==> src/rtl/output_stream_reader.sv <==
// output_stream_reader: drains the unified output BRAM bank one row at a time
// and serializes the NUM_BRAMS lanes of each row onto an AXI-Stream master,
// lane 0 first, with optional per-lane ReLU applied when the row is captured.
module output_stream_reader #(
    parameter int DW         = 16,
    parameter int NUM_BRAMS  = 16,
    parameter int ADDR_WIDTH = 10,
    parameter int DEPTH      = 1024
) (
    input  logic                            clk,
    input  logic                            rst_n,
    input  logic                            start,
    input  logic [ADDR_WIDTH-1:0]           base_addr,
    input  logic [ADDR_WIDTH:0]             num_rows,
    input  logic                            conv_mode,
    input  logic                            relu_en,
    output logic                            busy,
    output logic                            done,
    output logic                            ext_read_mode,
    output logic [NUM_BRAMS*ADDR_WIDTH-1:0] ext_read_addr_flat,
    output logic [NUM_BRAMS-1:0]            ext_enb,
    input  logic [NUM_BRAMS*DW-1:0]         bram_read_data_flat,
    output logic [DW-1:0]                   m_axis_tdata,
    output logic                            m_axis_tvalid,
    input  logic                            m_axis_tready,
    output logic                            m_axis_tlast
);

    localparam int LANE_W = (NUM_BRAMS > 1) ? $clog2(NUM_BRAMS) : 1;
    localparam int ROW_W  = ADDR_WIDTH + 1;

    localparam logic [LANE_W-1:0]     LAST_LANE = LANE_W'(NUM_BRAMS - 1);
    localparam logic [ROW_W-1:0]      ROW_ONE   = ROW_W'(1);
    localparam logic [ROW_W-1:0]      ROW_MAX   = ROW_W'(DEPTH);
    localparam logic [ADDR_WIDTH-1:0] ADDR_ONE  = ADDR_WIDTH'(1);

    typedef enum logic [2:0] {
        S_IDLE,
        S_READ,
        S_WAIT,
        S_STREAM,
        S_DONE
    } state_t;

    state_t state_q, state_d;

    // Job parameters latched at start
    logic [ADDR_WIDTH-1:0] base_q;
    logic [ROW_W-1:0]      nrows_q;
    logic                  lat2_q;      // 1: two-cycle read latency (1DCONV)
    logic                  relu_q;

    // Progress counters
    logic [ROW_W-1:0]      row_q;
    logic [LANE_W-1:0]     lane_q;
    logic                  wait_q;
    logic [ADDR_WIDTH-1:0] addr_q;

    logic [DW-1:0]           row_buf [NUM_BRAMS];
    logic [NUM_BRAMS*DW-1:0] capt_flat;
    logic [ROW_W-1:0]        start_rows;

    logic beat;
    logic lane_last;
    logic row_last;
    logic wait_last;

    // Requests beyond the bank depth are limited to one full pass of the bank
    assign start_rows = (num_rows > ROW_MAX) ? ROW_MAX : num_rows;

    assign beat      = (state_q == S_STREAM) && m_axis_tready;
    assign lane_last = (lane_q == LAST_LANE);
    assign row_last  = (row_q == (nrows_q - ROW_ONE));
    assign wait_last = !lat2_q || wait_q;

    assign ext_read_addr_flat = {NUM_BRAMS{addr_q}};

    // Per-lane ReLU on the incoming bank row: negative lanes become zero
    always_comb begin
        capt_flat = bram_read_data_flat;
        for (int unsigned i = 0; i < NUM_BRAMS; i++) begin
            if (relu_q && bram_read_data_flat[i*DW + DW - 1]) begin
                capt_flat[i*DW +: DW] = '0;
            end
        end
    end

    // FSM state register
    always_ff @(posedge clk or negedge rst_n) begin
        if (!rst_n) begin
            state_q <= S_IDLE;
        end else begin
            state_q <= state_d;
        end
    end

    // Next-state and output decode
    always_comb begin
        state_d       = state_q;
        busy          = 1'b0;
        done          = 1'b0;
        ext_read_mode = 1'b0;
        ext_enb       = '0;
        m_axis_tvalid = 1'b0;
        m_axis_tlast  = 1'b0;
        m_axis_tdata  = '0;
        case (state_q)
            S_IDLE: begin
                if (start) begin
                    state_d = (start_rows == '0) ? S_DONE : S_READ;
                end
            end
            S_READ: begin
                busy          = 1'b1;
                ext_read_mode = 1'b1;
                ext_enb       = '1;
                state_d       = S_WAIT;
            end
            S_WAIT: begin
                busy          = 1'b1;
                ext_read_mode = 1'b1;
                if (wait_last) begin
                    state_d = S_STREAM;
                end
            end
            S_STREAM: begin
                busy          = 1'b1;
                ext_read_mode = 1'b1;
                m_axis_tvalid = 1'b1;
                m_axis_tdata  = row_buf[lane_q];
                m_axis_tlast  = lane_last && row_last;
                if (beat && lane_last) begin
                    state_d = row_last ? S_DONE : S_READ;
                end
            end
            S_DONE: begin
                done    = 1'b1;
                state_d = S_IDLE;
            end
            default: begin
                state_d = S_IDLE;
            end
        endcase
    end

    // Job latch, counters, read address and row buffer
    always_ff @(posedge clk or negedge rst_n) begin
        if (!rst_n) begin
            base_q  <= '0;
            nrows_q <= '0;
            lat2_q  <= 1'b0;
            relu_q  <= 1'b0;
            row_q   <= '0;
            lane_q  <= '0;
            wait_q  <= 1'b0;
            addr_q  <= '0;
            for (int unsigned i = 0; i < NUM_BRAMS; i++) begin
                row_buf[i] <= '0;
            end
        end else begin
            case (state_q)
                S_IDLE: begin
                    if (start) begin
                        base_q  <= base_addr;
                        nrows_q <= start_rows;
                        lat2_q  <= ~conv_mode;
                        relu_q  <= relu_en;
                        row_q   <= '0;
                        lane_q  <= '0;
                        if (start_rows != '0) begin
                            addr_q <= base_addr;
                        end
                    end
                end
                S_READ: begin
                    wait_q <= 1'b0;
                end
                S_WAIT: begin
                    wait_q <= 1'b1;
                    if (wait_last) begin
                        lane_q <= '0;
                        for (int unsigned i = 0; i < NUM_BRAMS; i++) begin
                            row_buf[i] <= capt_flat[i*DW +: DW];
                        end
                    end
                end
                S_STREAM: begin
                    if (beat) begin
                        if (lane_last) begin
                            lane_q <= '0;
                            row_q  <= row_q + ROW_ONE;
                            // Next row address is computed here so it is already
                            // stable on the bank port during the following READ.
                            addr_q <= base_q + row_q[ADDR_WIDTH-1:0] + ADDR_ONE;
                        end else begin
                            lane_q <= lane_q + LANE_W'(1);
                        end
                    end
                end
                default: begin
                end
            endcase
        end
    end

endmodule

==> config.mk <==
export PLATFORM = ihp-sg13g2
export DESIGN_NAME = output_stream_reader
export DESIGN_NICKNAME = d
export VERILOG_FILES = /design/src/rtl/output_stream_reader.sv
export SDC_FILE = /design/constraint.sdc
export NUM_CORES = 1
export LEC_CHECK = 0
export BUFFER_PORTS_ARGS = -buffer_cell sg13g2_buf_2
export CAP_MARGIN = 20
export CELL_PAD_IN_SITES_DETAIL_PLACEMENT = 1
export CELL_PAD_IN_SITES_GLOBAL_PLACEMENT = 2
export CORE_UTILIZATION = 31
export DETAILED_ROUTE_END_ITERATION = 12
export GPL_ROUTABILITY_DRIVEN = 1
export HOLD_SLACK_MARGIN = 0.06
export PLACE_DENSITY = 0.78
export RECOVER_POWER = 50
export SLEW_MARGIN = 25
export SYNTH_ARGS = -nofsm -noshare
export SYNTH_HDL_FRONTEND = slang
export SYNTH_SLANG_ARGS = --single-unit
==> constraint.sdc <==
create_clock -name clk -period 1.6 [get_ports clk]
set_clock_uncertainty 0.2 [all_clocks]
set_input_delay 0.16 -clock clk [delete_from_list [all_inputs] [get_ports clk]]
set_output_delay 0.16 -clock clk [all_outputs]
set_load 0.02 [all_outputs]
==> impl_table.tex, run 1 <==
\begin{tabular}{lr}
\hline
Metric & Value \\
\hline
\multicolumn{2}{l}{\textbf{Layout}} \\
Multi-input gate area in the final layout & 12700 sq um \\
Number of standard cells in the layout, taps in and fillers out & 2758 \\
Relative area change from synthesis to final layout & 44.7\% \\
Share of final-layout standard cells stronger than drive strength 1 & 0.242 \\
Number of nets in the finished design & 3041 \\
Antenna diode count & 0 \\
Storage element area & 15100 sq um \\
Number of fillers in the final layout & 6399 \\
\multicolumn{2}{l}{\textbf{Yosys}} \\
Post-synthesis average cell area & 16.2 sq um \\
Post-synthesis cell type count & 33 \\
Combined area of all synthesized cells & 30000 sq um \\
Flop and latch count out of synthesis & 308 \\
Post-synthesis instance total & 1857 \\
Primary FF master, synth & dfrbpq\_1 \\
Yosys warns & 1 \\
Net Count, Synth & 2140 \\
Share of the yosys chip area belonging to registers & 0.503 \\
\multicolumn{2}{l}{\textbf{Global route}} \\
Metal2 layer usage reported by global route & 0.265 \\
Grt Metal4 use & 0.00430 \\
Metal3 track utilization from global routing & 0.167 \\
Vias in the first global route & 17600 \\
Initial antenna violation count & 0 \\
Largest net degree at the start of global routing & 9 \\
GR peak layer & Metal2 \\
Global-route wire length before repair & 145000 um \\
Overflow left after global routing & 0 \\
Total global-route track usage & 0.106 \\
\multicolumn{2}{l}{\textbf{STA}} \\
Max-slew violation total from the final report & 0 \\
Share of the clock period used by the worst path after layout & 1.20 \\
Number of endpoints with negative hold slack in the final report & 0 \\
Period minus WS final & 1920 ps \\
Slew HR & 0.868 \\
Slew at the pin with the worst max-slew slack & 330 ps \\
Setup repair after global routing missed its margin & yes \\
Fmax & 521 MHz \\
Final Worst Setup Slack & -318 ps \\
Pins over their fanout limit & 0 \\
Final number of setup-violating endpoints & 29 \\
Final-layout worst hold slack & 84.8 ps \\
Setup tns final & -4170 ps \\
\multicolumn{2}{l}{\textbf{Floorplan}} \\
Die area & 120000 sq um \\
Taps Inserted & 0 \\
Die W & 346 um \\
Area of the core region & 95100 sq um \\
Number of top-level pins & 480 \\
Row Count & 81 \\
Die boundary height & 346 um \\
Initial core utilization & 0.316 \\
\multicolumn{2}{l}{\textbf{Job}} \\
Max-cap check violation count & 0 \\
\multicolumn{2}{l}{\textbf{Routing}} \\
Vias post-DR & 16600 \\
Post-detailed-routing wire length & 101000 um \\
Residual DRC count & 0 \\
Detailed-routing iteration count for the pre-antenna-repair pass & 5 \\
Per-cell via count in the routed design & 6.04 \\
Number of nets still failing antenna checks after routing & 0 \\
Detail-routed net length per standard cell & 36.7 um \\
Drt first-iter violations & 1018 \\
\multicolumn{2}{l}{\textbf{Run status}} \\
Violations in the final reports & setup timing \\
Outcome & complete, but fails checks \\
\multicolumn{2}{l}{\textbf{Pwr}} \\
Largest vdd supply drop & 16.1 mV \\
Power density over the cells & 810 nW/um\^{}2 \\
Post-route total power & 0.0352 W \\
Reported leakage power & 3360 nW \\
\multicolumn{2}{l}{\textbf{Clock tree}} \\
Root buffer selected by CTS & buf\_16 \\
CTS tree & done \\
TritonCTS sink count & 308 \\
Number of buffers created by CTS & 48 \\
Clock transition at path regs & 30 ps \\
Worst-case clock buffer depth & 3 \\
Worst-skew pair later-pin latency & 270 ps \\
H-tree depth & 3 \\
\multicolumn{2}{l}{\textbf{Setup path}} \\
Category of the worst setup path capture point & output port \\
Critical Path Fanout Max & 2 \\
Delay of the slowest cell on the worst path & 230 ps \\
Buffers \& Inverters on Critical Path & 2 \\
Category of cells accounting for the largest share of critical-path delay & simple AND/OR/NAND/NOR gates \\
Signal arrival time at the worst endpoint & 1560 ps \\
Kind of start point of the critical path & flip-flop \\
Worst-path cell chain & nor4\_2 > nand3\_1 > buf\_1 > nor3\_1 > a21oi\_1 > or4\_1 > nor3\_2 > buf\_2 \\
CP Data Required Time & 1240 ps \\
Slowest library cell on the worst path & or4\_1 \\
Type of the worst setup path & reg2out \\
\multicolumn{2}{l}{\textbf{Worst hold path}} \\
Tightest Hold Check Type & reg2reg \\
\multicolumn{2}{l}{\textbf{Placement}} \\
IO Port Bufs & 479 \\
Gp weighted congestion & 0.609 \\
Post-Place Cells & 2398 \\
Setup Slack @ Placement & -238 ps \\
Detailed Place HPWL & 77000 um \\
\hline
\end{tabular}
==> routing by layer <==
metal	wire, um	part of all wire
Metal5	0	0
Metal4	2830	0.028
Metal3	44500	0.44
Metal2	53800	0.53
==> cell usage in the layout (no fill, tap or decap), drive strengths merged <==
| master | n |
|---|---|
| and2 | 16 |
| or4 | 1 |
| nand3 | 22 |
| dfrbpq | 308 |
| xnor2 | 12 |
| nor4 | 5 |
| mux2 | 51 |
| a21oi | 31 |
| xor2 | 10 |
| mux4 | 56 |
| a22oi | 4 |
| inv | 18 |
| and3 | 2 |
| nor2b | 8 |
| nand3b | 3 |
| or2 | 3 |
| nand2 | 548 |
| or3 | 2 |
| a21o | 1 |
| nand4 | 3 |
| dlygate4sd3 | 282 |
| o21ai | 321 |
| buf | 920 |
| a221oi | 21 |
| nor2 | 32 |
| and4 | 10 |
| nand2b | 60 |
| nor3 | 8 |
==> synth_stat cells (2+ instances only) <==
| library cell | count | area, sq um |
|---|---|---|
| nor4_1 | 4 | 43.5 |
| a221oi_1 | 21 | 305 |
| a21oi_1 | 30 | 272 |
| mux2_1 | 51 | 925 |
| dfrbpq_1 | 308 | 15100 |
| and3_1 | 2 | 25.4 |
| buf_8 | 3 | 70.8 |
| xor2_1 | 10 | 145 |
| nand4_1 | 3 | 32.7 |
| xnor2_1 | 12 | 174 |
| nand2_1 | 548 | 3980 |
| mux4_1 | 56 | 2130 |
| buf_2 | 19 | 172 |
| nor2_1 | 32 | 232 |
| and4_1 | 10 | 145 |
| nand3_1 | 22 | 200 |
| buf_1 | 279 | 2020 |
| or2_1 | 3 | 27.2 |
| and2_1 | 16 | 145 |
| nand2b_1 | 60 | 544 |
| nor3_1 | 7 | 63.5 |
| nand3b_1 | 3 | 38.1 |
| nor2b_1 | 8 | 72.6 |
| a22oi_1 | 4 | 43.4 |
| inv_1 | 17 | 92.5 |
| or3_1 | 2 | 25.4 |
| o21ai_1 | 321 | 2910 |
==> sequential cells by signal, summed over array words and instances (netlist names) <==
name	flops
state_q	3
relu_q	1
row_q	11
addr_q	10
row_buf	256
lat2_q	1
lane_q	4
nrows_q	11
wait_q	1
base_q	10
==> final cells by class <==
class                   count  area share
flip-flops and latches    308       0.348
repair buffers           1153       0.307
multi-input cells        1230       0.292
clock buffers              49      0.0511
inverters                  17     0.00217
clock inverters             1    0.000250
==> what timing repair did <==
| action | CTS | global route |
|---|---|---|
| endpoints found under the setup margin | 141 | 208 |
| hold buffers | 282 | 0 |
| gates resized for setup | 104 | 53 |
| endpoints found under the hold margin | 291 | 0 |
| pin swaps | 45 | 35 |
| setup buffers | 14 | 17 |
==> cells by family (layout without fill, tap and decap cells) <==
| logic type | count (synthesis) | after routing | share of synthesized area |
|---|---|---|---|
| flip-flops | 308 | 308 | 0.503 |
| AO/OA/AOI/OAI | 378 | 378 | 0.119 |
| multiplexers | 107 | 107 | 0.102 |
| buffers and inverters | 319 | 1220 | 0.0791 |
| AND/OR/NAND/NOR | 723 | 723 | 0.187 |
| XOR/XNOR | 22 | 22 | 0.0106 |
==> final timing paths <==
check / from / to / slack, ps / cells past startpoint
max in group asynchronous: rst_n / row_buf[244] / 200 / 4
min reg2reg: row_buf[242] / row_buf[242] / 80 / 2
min in group asynchronous: rst_n / row_buf[234] / 300 / 2
min: row_buf[242] / row_buf[242] / 80 / 2
max: nrows_q[3] / m_axis_tlast / -320 / 8
max reg2reg: nrows_q[3] / state_q[2] / -110 / 10
==> power by group <==
part           internal [W]  total (W)  switching (W)
clock network       0.00446    0.00689        0.00243
registers            0.0150     0.0164        0.00142
logic               0.00626     0.0119        0.00565
total                0.0257     0.0352        0.00950
==> metrics by stage <==
step                utilization  instance area (sq um)
finish                    0.457                  43500
global route              0.457                  43500
CTS                       0.454                  43200
detailed placement        0.374                  35500
global placement          0.373                  35500
floorplan                     -                  30000
==> worst reg2reg max path, stage delays in order (launching register included) <==
cell      delay, ps
dfrbpq_2        180
nor4_2          170
nand3_1         180
buf_1           110
nor3_1          100
a21oi_1          60
or4_1           230
buf_1           100
buf_8            80
o21ai_1          80
and2_1           90
Power figures use the tool's default switching activity.
==> run 2, diff against run 1 <==
--- a/config.mk
+++ b/config.mk
@@ -10,10 +10,11 @@
 export CELL_PAD_IN_SITES_DETAIL_PLACEMENT = 1
 export CELL_PAD_IN_SITES_GLOBAL_PLACEMENT = 2
-export CORE_UTILIZATION = 31
+export CORE_UTILIZATION = 37
 export DETAILED_ROUTE_END_ITERATION = 12
 export GPL_ROUTABILITY_DRIVEN = 1
 export HOLD_SLACK_MARGIN = 0.06
-export PLACE_DENSITY = 0.78
+export PLACE_DENSITY = 0.87
 export RECOVER_POWER = 50
+export REMOVE_ABC_BUFFERS = 1
 export SLEW_MARGIN = 25
 export SYNTH_ARGS = -nofsm -noshare
==> constraint.sdc (replaced) <==
create_clock -name clk -period 2.31 [get_ports clk]
set_clock_uncertainty 0.2 [all_clocks]
set_input_delay 0.462 -clock clk [delete_from_list [all_inputs] [get_ports clk]]
set_output_delay 0.462 -clock clk [all_outputs]
set_load 0.02 [all_outputs]
==> impl_table.tex, run 2 (synthesized netlist as in run 1, its figures left out) <==
\begin{tabular}{lr}
\hline
Metric & Value \\
\hline
\multicolumn{2}{l}{\textbf{Worst hold path}} \\
Depth of the worst hold-timing path & 2 \\
Tightest Hold Check Type & reg2reg \\
Hold Crit Start & row\_buf[184] \\
Sink of the worst hold path & row\_buf[184] \\
\multicolumn{2}{l}{\textbf{Layout}} \\
Top flop regs & row\_buf (256), nrows\_q (11), row\_q (11) \\
Most flops, register & row\_buf \\
Number of nets in the finished design & 2654 \\
Number of fillers in the final layout & 5458 \\
Leading cell type in the layout, fill and taps excluded & nand2\_1 \\
Relative area change from synthesis to final layout & 22.1\% \\
Layout Utilization & 0.461 \\
Share of final-layout standard cells stronger than drive strength 1 & 0.218 \\
Flip-flop count of the largest register, all copies and words added & 256 \\
Most used cells in the layout excluding fill and tap cells & 548 x nand2\_1, 423 x buf\_2, 321 x o21ai\_1 \\
Final instance area & 36700 sq um \\
Antenna diode count & 0 \\
\multicolumn{2}{l}{\textbf{Setup path}} \\
Type of the worst setup path & reg2out \\
Delay of the slowest cell on the worst path & 240 ps \\
Category of the worst setup path capture point & output port \\
FF-to-FF Start & state\_q[1] \\
CP Data Required Time & 1650 ps \\
Register-to-register setup slack & 320 ps \\
Worst-path cell chain & nor4\_2 > nand3\_1 > xnor2\_1 > mux2\_1 > or4\_1 > nor3\_2 > buf\_2 \\
Critical Path Fanout Max & 5 \\
Kind of start point of the critical path & flip-flop \\
Critical R2R Capture & row\_buf[239] \\
Worst R2R Path Depth & 7 \\
Slowest library cell on the worst path & nor4\_2 \\
Signal arrival time at the worst endpoint & 1610 ps \\
\multicolumn{2}{l}{\textbf{Floorplan}} \\
Row Count & 74 \\
Die area & 102000 sq um \\
Die W & 320 um \\
Taps Inserted & 0 \\
Number of top-level pins & 480 \\
Die boundary height & 320 um \\
Initial core utilization & 0.378 \\
Area of the core region & 79500 sq um \\
\multicolumn{2}{l}{\textbf{Clock tree}} \\
TritonCTS sink count & 308 \\
Number of buffers created by CTS & 48 \\
H-tree depth & 3 \\
CTS tree & done \\
Worst-skew pair later-pin latency & 270 ps \\
Root buffer selected by CTS & buf\_16 \\
Clock transition at path regs & 30 ps \\
Worst-case clock buffer depth & 3 \\
\multicolumn{2}{l}{\textbf{Placement}} \\
Cell Area, Placed & 34400 sq um \\
IO Port Bufs & 479 \\
Gp weighted congestion & 0.596 \\
Detailed Place HPWL & 74300 um \\
\multicolumn{2}{l}{\textbf{Routing}} \\
Detail-routed net length per standard cell & 37.3 um \\
Drt first-iter violations & 891 \\
Detailed-routing iteration count for the pre-antenna-repair pass & 5 \\
Post-detailed-routing wire length & 88300 um \\
Number of nets still failing antenna checks after routing & 0 \\
Residual DRC count & 0 \\
Per-cell via count in the routed design & 6.24 \\
Vias post-DR & 14800 \\
\multicolumn{2}{l}{\textbf{STA}} \\
Fmax & 440 MHz \\
Period minus WS final & 2270 ps \\
Slew HR & 0.795 \\
Pins over their fanout limit & 0 \\
Share of the clock period used by the worst path after layout & 0.985 \\
Setup repair after global routing missed its margin & yes \\
Number of endpoints with negative hold slack in the final report & 0 \\
Slew at the pin with the worst max-slew slack & 514 ps \\
Final number of setup-violating endpoints & 0 \\
Max-slew violation total from the final report & 0 \\
\multicolumn{2}{l}{\textbf{Pwr}} \\
Largest vdd supply drop & 12.3 mV \\
Net switching component of the power & 0.00595 W \\
Post-route total power & 0.0225 W \\
Fraction of power consumed by sequential logic & 0.505 \\
Switching portion of total power & 0.265 \\
Part of the power in combinational logic & 0.284 \\
Reported leakage power & 2710 nW \\
Power density over the cells & 613 nW/um\^{}2 \\
Internal power & 0.0165 W \\
Part of the power in the clock network & 0.211 \\
\multicolumn{2}{l}{\textbf{Global route}} \\
Vias in the first global route & 15600 \\
Global-route wire length before repair & 127000 um \\
Initial antenna violation count & 2 \\
Overflow left after global routing & 0 \\
Largest net degree at the start of global routing & 9 \\
Total global-route track usage & 0.109 \\
\multicolumn{2}{l}{\textbf{Job}} \\
Max-cap check violation count & 0 \\
\multicolumn{2}{l}{\textbf{Run status}} \\
Outcome & finished, final reports clean \\
\hline
\end{tabular}
==> run 2: cell count changes in the layout (fill, tap and decap cells not counted), moves of 7 or more <==
cell / previous run / this run
buf_1: 303 / 312
buf_16: 68 / 50
buf_2: 486 / 423
buf_8: 40 / 9
dfrbpq_1: 298 / 305
dfrbpq_2: 10 / 3
dlygate4sd3_1: 282 / 0
==> run 2: how the worst max path moves through the flow <==
stage | from | end | cells past startpoint
2_1_floorplan | state_q[1] | row_buf[0] | 3
3_3_place_gp | lane_q[2] | m_axis_tdata[11] | 7
3_5_place_dp | nrows_q[1] | m_axis_tlast | 7
4_1_cts | nrows_q[3] | m_axis_tlast | 7
5_1_grt | nrows_q[3] | m_axis_tlast | 7
6_report | nrows_q[1] | m_axis_tlast | 7
==> run 2: power by group through the flow <==
stage	clock, W	sequential, W	combinational, W
floorplan	0	0.0118	0.00412
global placement	0	0.0113	0.00607
detailed placement	0	0.0114	0.00629
CTS	0.00474	0.0114	0.00639
global route	0.00494	0.0115	0.00692
finish	0.00473	0.0114	0.00639
==> run 2: per-stage QoR <==
step | hold WS, ps | setup TNS, ps | worst slack, ps | std cells
finish | 80.1 | 0 | 35.4 | 2371
global route | 93.5 | -163 | -137 | 2371
CTS | 83.2 | -12.9 | -12.9 | 2366
detailed placement | 76.7 | 0 | 168 | 2312
global placement | 70.7 | 0 | 191 | 2312
floorplan | 61.7 | -2381790 | -9060 | 1555
==> run 2: timing repair <==
action | in CTS | in global routing
pin swaps | 9 | 7
setup endpoints to repair | 17 | 17
hold buffers | 0 | 0
gates resized for setup | 15 | 19
setup buffers | 4 | 5
==> run 2: layout make-up <==
class                   count  area (sq um)  share of cell area
clock buffers              49          2220              0.0606
clock inverters             1          10.9            0.000297
inverters                  17          94.3             0.00257
multi-input cells        1230         12600               0.343
flip-flops and latches    308         15100               0.412
repair buffers            766          6660               0.182
==> run 2: metal layers <==
metal	GRT usage	routed length, um
Metal2	0.268	45800
Metal3	0.174	39900
Metal4	0.00391	2550
Metal5	0.000201	164
==> run 2: worst max-delay path: cells and delay by family (launching register included) <==
family | cells | cell delay [ps]
simple gates | 4 | 700
xor+xnor | 1 | 120
buf+inv | 1 | 130
flops | 1 | 200
mux | 1 | 190
==> run 3, diff against run 2 <==
- MAX_ROUTING_LAYER: not set -> Metal4
==> impl_table.tex, run 3 (synthesized netlist as in run 1, its figures left out) <==
\begin{tabular}{lr}
\hline
Metric & Value \\
\hline
\multicolumn{2}{l}{\textbf{Floorplan}} \\
Taps Inserted & 0 \\
Number of top-level pins & 480 \\
Die W & 320 um \\
Die boundary height & 320 um \\
Die area & 102000 sq um \\
Area of the core region & 79500 sq um \\
Initial core utilization & 0.378 \\
Row Count & 74 \\
\multicolumn{2}{l}{\textbf{Placement}} \\
Cell Area, Placed & 34400 sq um \\
IO Port Bufs & 479 \\
Gp weighted congestion & 0.753 \\
Post-Place Cells & 2312 \\
Detailed Place HPWL & 74300 um \\
\multicolumn{2}{l}{\textbf{Setup path}} \\
Signal arrival time at the worst endpoint & 1620 ps \\
Kind of start point of the critical path & flip-flop \\
Category of cells accounting for the largest share of critical-path delay & simple AND/OR/NAND/NOR gates \\
Critical Path Start & nrows\_q[1] \\
Type of the worst setup path & reg2out \\
CP Depth & 7 \\
FF-to-FF Start & state\_q[1] \\
Worst Setup EP & m\_axis\_tlast \\
CP Data Required Time & 1650 ps \\
Buffers \& Inverters on Critical Path & 1 \\
Critical Path Fanout Max & 5 \\
Register-to-register setup slack & 320 ps \\
Category of the worst setup path capture point & output port \\
Worst-path cell chain & nor4\_2 > nand3\_1 > xnor2\_1 > mux2\_1 > or4\_1 > nor3\_2 > buf\_2 \\
Delay of the slowest cell on the worst path & 240 ps \\
Worst R2R Path Depth & 7 \\
Slowest library cell on the worst path & nor4\_2 \\
Critical R2R Capture & row\_buf[239] \\
\multicolumn{2}{l}{\textbf{Clock tree}} \\
Number of buffers created by CTS & 48 \\
Clock transition at path regs & 20 ps \\
Root buffer selected by CTS & buf\_16 \\
Post-cts hold buffer count & 0 \\
Worst-case clock buffer depth & 3 \\
Worst-skew pair later-pin latency & 270 ps \\
H-tree depth & 3 \\
CTS tree & done \\
TritonCTS sink count & 308 \\
\multicolumn{2}{l}{\textbf{Pwr}} \\
Post-route total power & 0.0225 W \\
Reported leakage power & 2700 nW \\
Power density over the cells & 612 nW/um\^{}2 \\
Largest vdd supply drop & 12.4 mV \\
\multicolumn{2}{l}{\textbf{Routing}} \\
Residual DRC count & 0 \\
Number of nets still failing antenna checks after routing & 0 \\
Detail-routed net length per standard cell & 37.3 um \\
Vias post-DR & 14800 \\
Post-detailed-routing wire length & 88400 um \\
Metal3 wire len & 40000 um \\
Drt first-iter violations & 917 \\
Per-cell via count in the routed design & 6.22 \\
Routed length on Metal4 & 2840 um \\
Detailed-routing iteration count for the pre-antenna-repair pass & 5 \\
Metal2 routed wirelength after detailed routing & 45600 um \\
\multicolumn{2}{l}{\textbf{Layout}} \\
Most used cells in the layout excluding fill and tap cells & 548 x nand2\_1, 423 x buf\_2, 321 x o21ai\_1 \\
Relative area change from synthesis to final layout & 22.2\% \\
Leading cell type in the layout, fill and taps excluded & nand2\_1 \\
Storage element area & 15100 sq um \\
Number of standard cells in the layout, taps in and fillers out & 2374 \\
Flip-flop count of the largest register, all copies and words added & 256 \\
Share of final-layout standard cells stronger than drive strength 1 & 0.218 \\
Multi-input gate area in the final layout & 12600 sq um \\
Most flops, register & row\_buf \\
Layout Utilization & 0.462 \\
Number of nets in the finished design & 2654 \\
Final instance area & 36700 sq um \\
Number of fillers in the final layout & 5459 \\
Top flop regs & row\_buf (256), nrows\_q (11), row\_q (11) \\
\multicolumn{2}{l}{\textbf{STA}} \\
Setup repair after global routing missed its margin & yes \\
Slew HR & 0.803 \\
Fmax & 439 MHz \\
Max-slew violation total from the final report & 0 \\
Share of the clock period used by the worst path after layout & 0.986 \\
Slew at the pin with the worst max-slew slack & 494 ps \\
Number of endpoints with negative hold slack in the final report & 0 \\
Final number of setup-violating endpoints & 0 \\
Period minus WS final & 2280 ps \\
Pins over their fanout limit & 0 \\
\multicolumn{2}{l}{\textbf{Global route}} \\
Grt Metal4 use & 0.00462 \\
GR peak layer & Metal2 \\
Overflow left after global routing & 0 \\
Initial antenna violation count & 2 \\
Vias in the first global route & 15700 \\
Metal2 layer usage reported by global route & 0.268 \\
Global-route wire length before repair & 127000 um \\
Largest net degree at the start of global routing & 9 \\
Total global-route track usage & 0.151 \\
Metal3 track utilization from global routing & 0.174 \\
\multicolumn{2}{l}{\textbf{Worst hold path}} \\
Tightest Hold Check Type & reg2reg \\
\multicolumn{2}{l}{\textbf{Run status}} \\
Outcome & finished, final reports clean \\
\multicolumn{2}{l}{\textbf{Job}} \\
Max-cap check violation count & 0 \\
\hline
\end{tabular}
-- run 3: cell types whose count changed in the layout (fill, tap and decap cells not counted) --
cell       before  now
antennanp       0    3
-- run 3: through the flow --
step / worst slack, ps / hold WS, ps / TNS, ps
after floorplan: -9060 / 61.7 / -2381790
after global placement: 191 / 70.7 / 0
after detailed placement: 168 / 76.7 / 0
after CTS: -12.9 / 83.2 / -12.9
after global routing: -138 / 93.5 / -155
final: 32.2 / 81.9 / 0
-- run 3: worst min-delay path by stage --
| stage | from | end | slack [ps] | cells after the start |
|---|---|---|---|---|
| after floorplan | row_buf[145] | row_buf[145] | 60 | 2 |
| after global placement | row_buf[242] | row_buf[242] | 70 | 2 |
| after detailed placement | row_buf[184] | row_buf[184] | 80 | 2 |
| after CTS | row_buf[184] | row_buf[184] | 80 | 2 |
| after global routing | row_buf[55] | row_buf[55] | 90 | 2 |
| final | row_buf[184] | row_buf[184] | 80 | 2 |
-- run 3: final cells by class --
class | instances | area share
Antenna cell | 3 | 0.000445
Clock buffer | 49 | 0.0606
Clock inverter | 1 | 0.000297
Inverter | 17 | 0.00257
Multi-Input combinational cell | 1230 | 0.343
Sequential cell | 308 | 0.411
Timing Repair Buffer | 766 | 0.182
-- run 3: routing by layer --
metal   vias to the layer above  share of wire
Metal5                        -              0
Metal2                     7033           0.52
Metal4                        0          0.032
Metal1                     7444              -
Metal3                      293           0.45
-- run 3: repair_timing --
action | 4_1_cts | 5_1_grt
pin swaps | 9 | 7
endpoints found under the setup margin | 17 | 17
setup buffers | 4 | 5
resized for setup | 15 | 19
-- run 3: worst min-delay path, delay by kind of cell (launching register included) --
family             cells  cell delay, ps
DFF                    1             170
and+or+nand+nor        1              40
AOI/OAI and AO/OA      1              40
-- run 3: report_power, final --
group,total [W],switching (W),internal [W]
logic,0.00639,0.00334,0.00305
registers,0.0113,0.000969,0.0104
clock network,0.00473,0.00163,0.00309
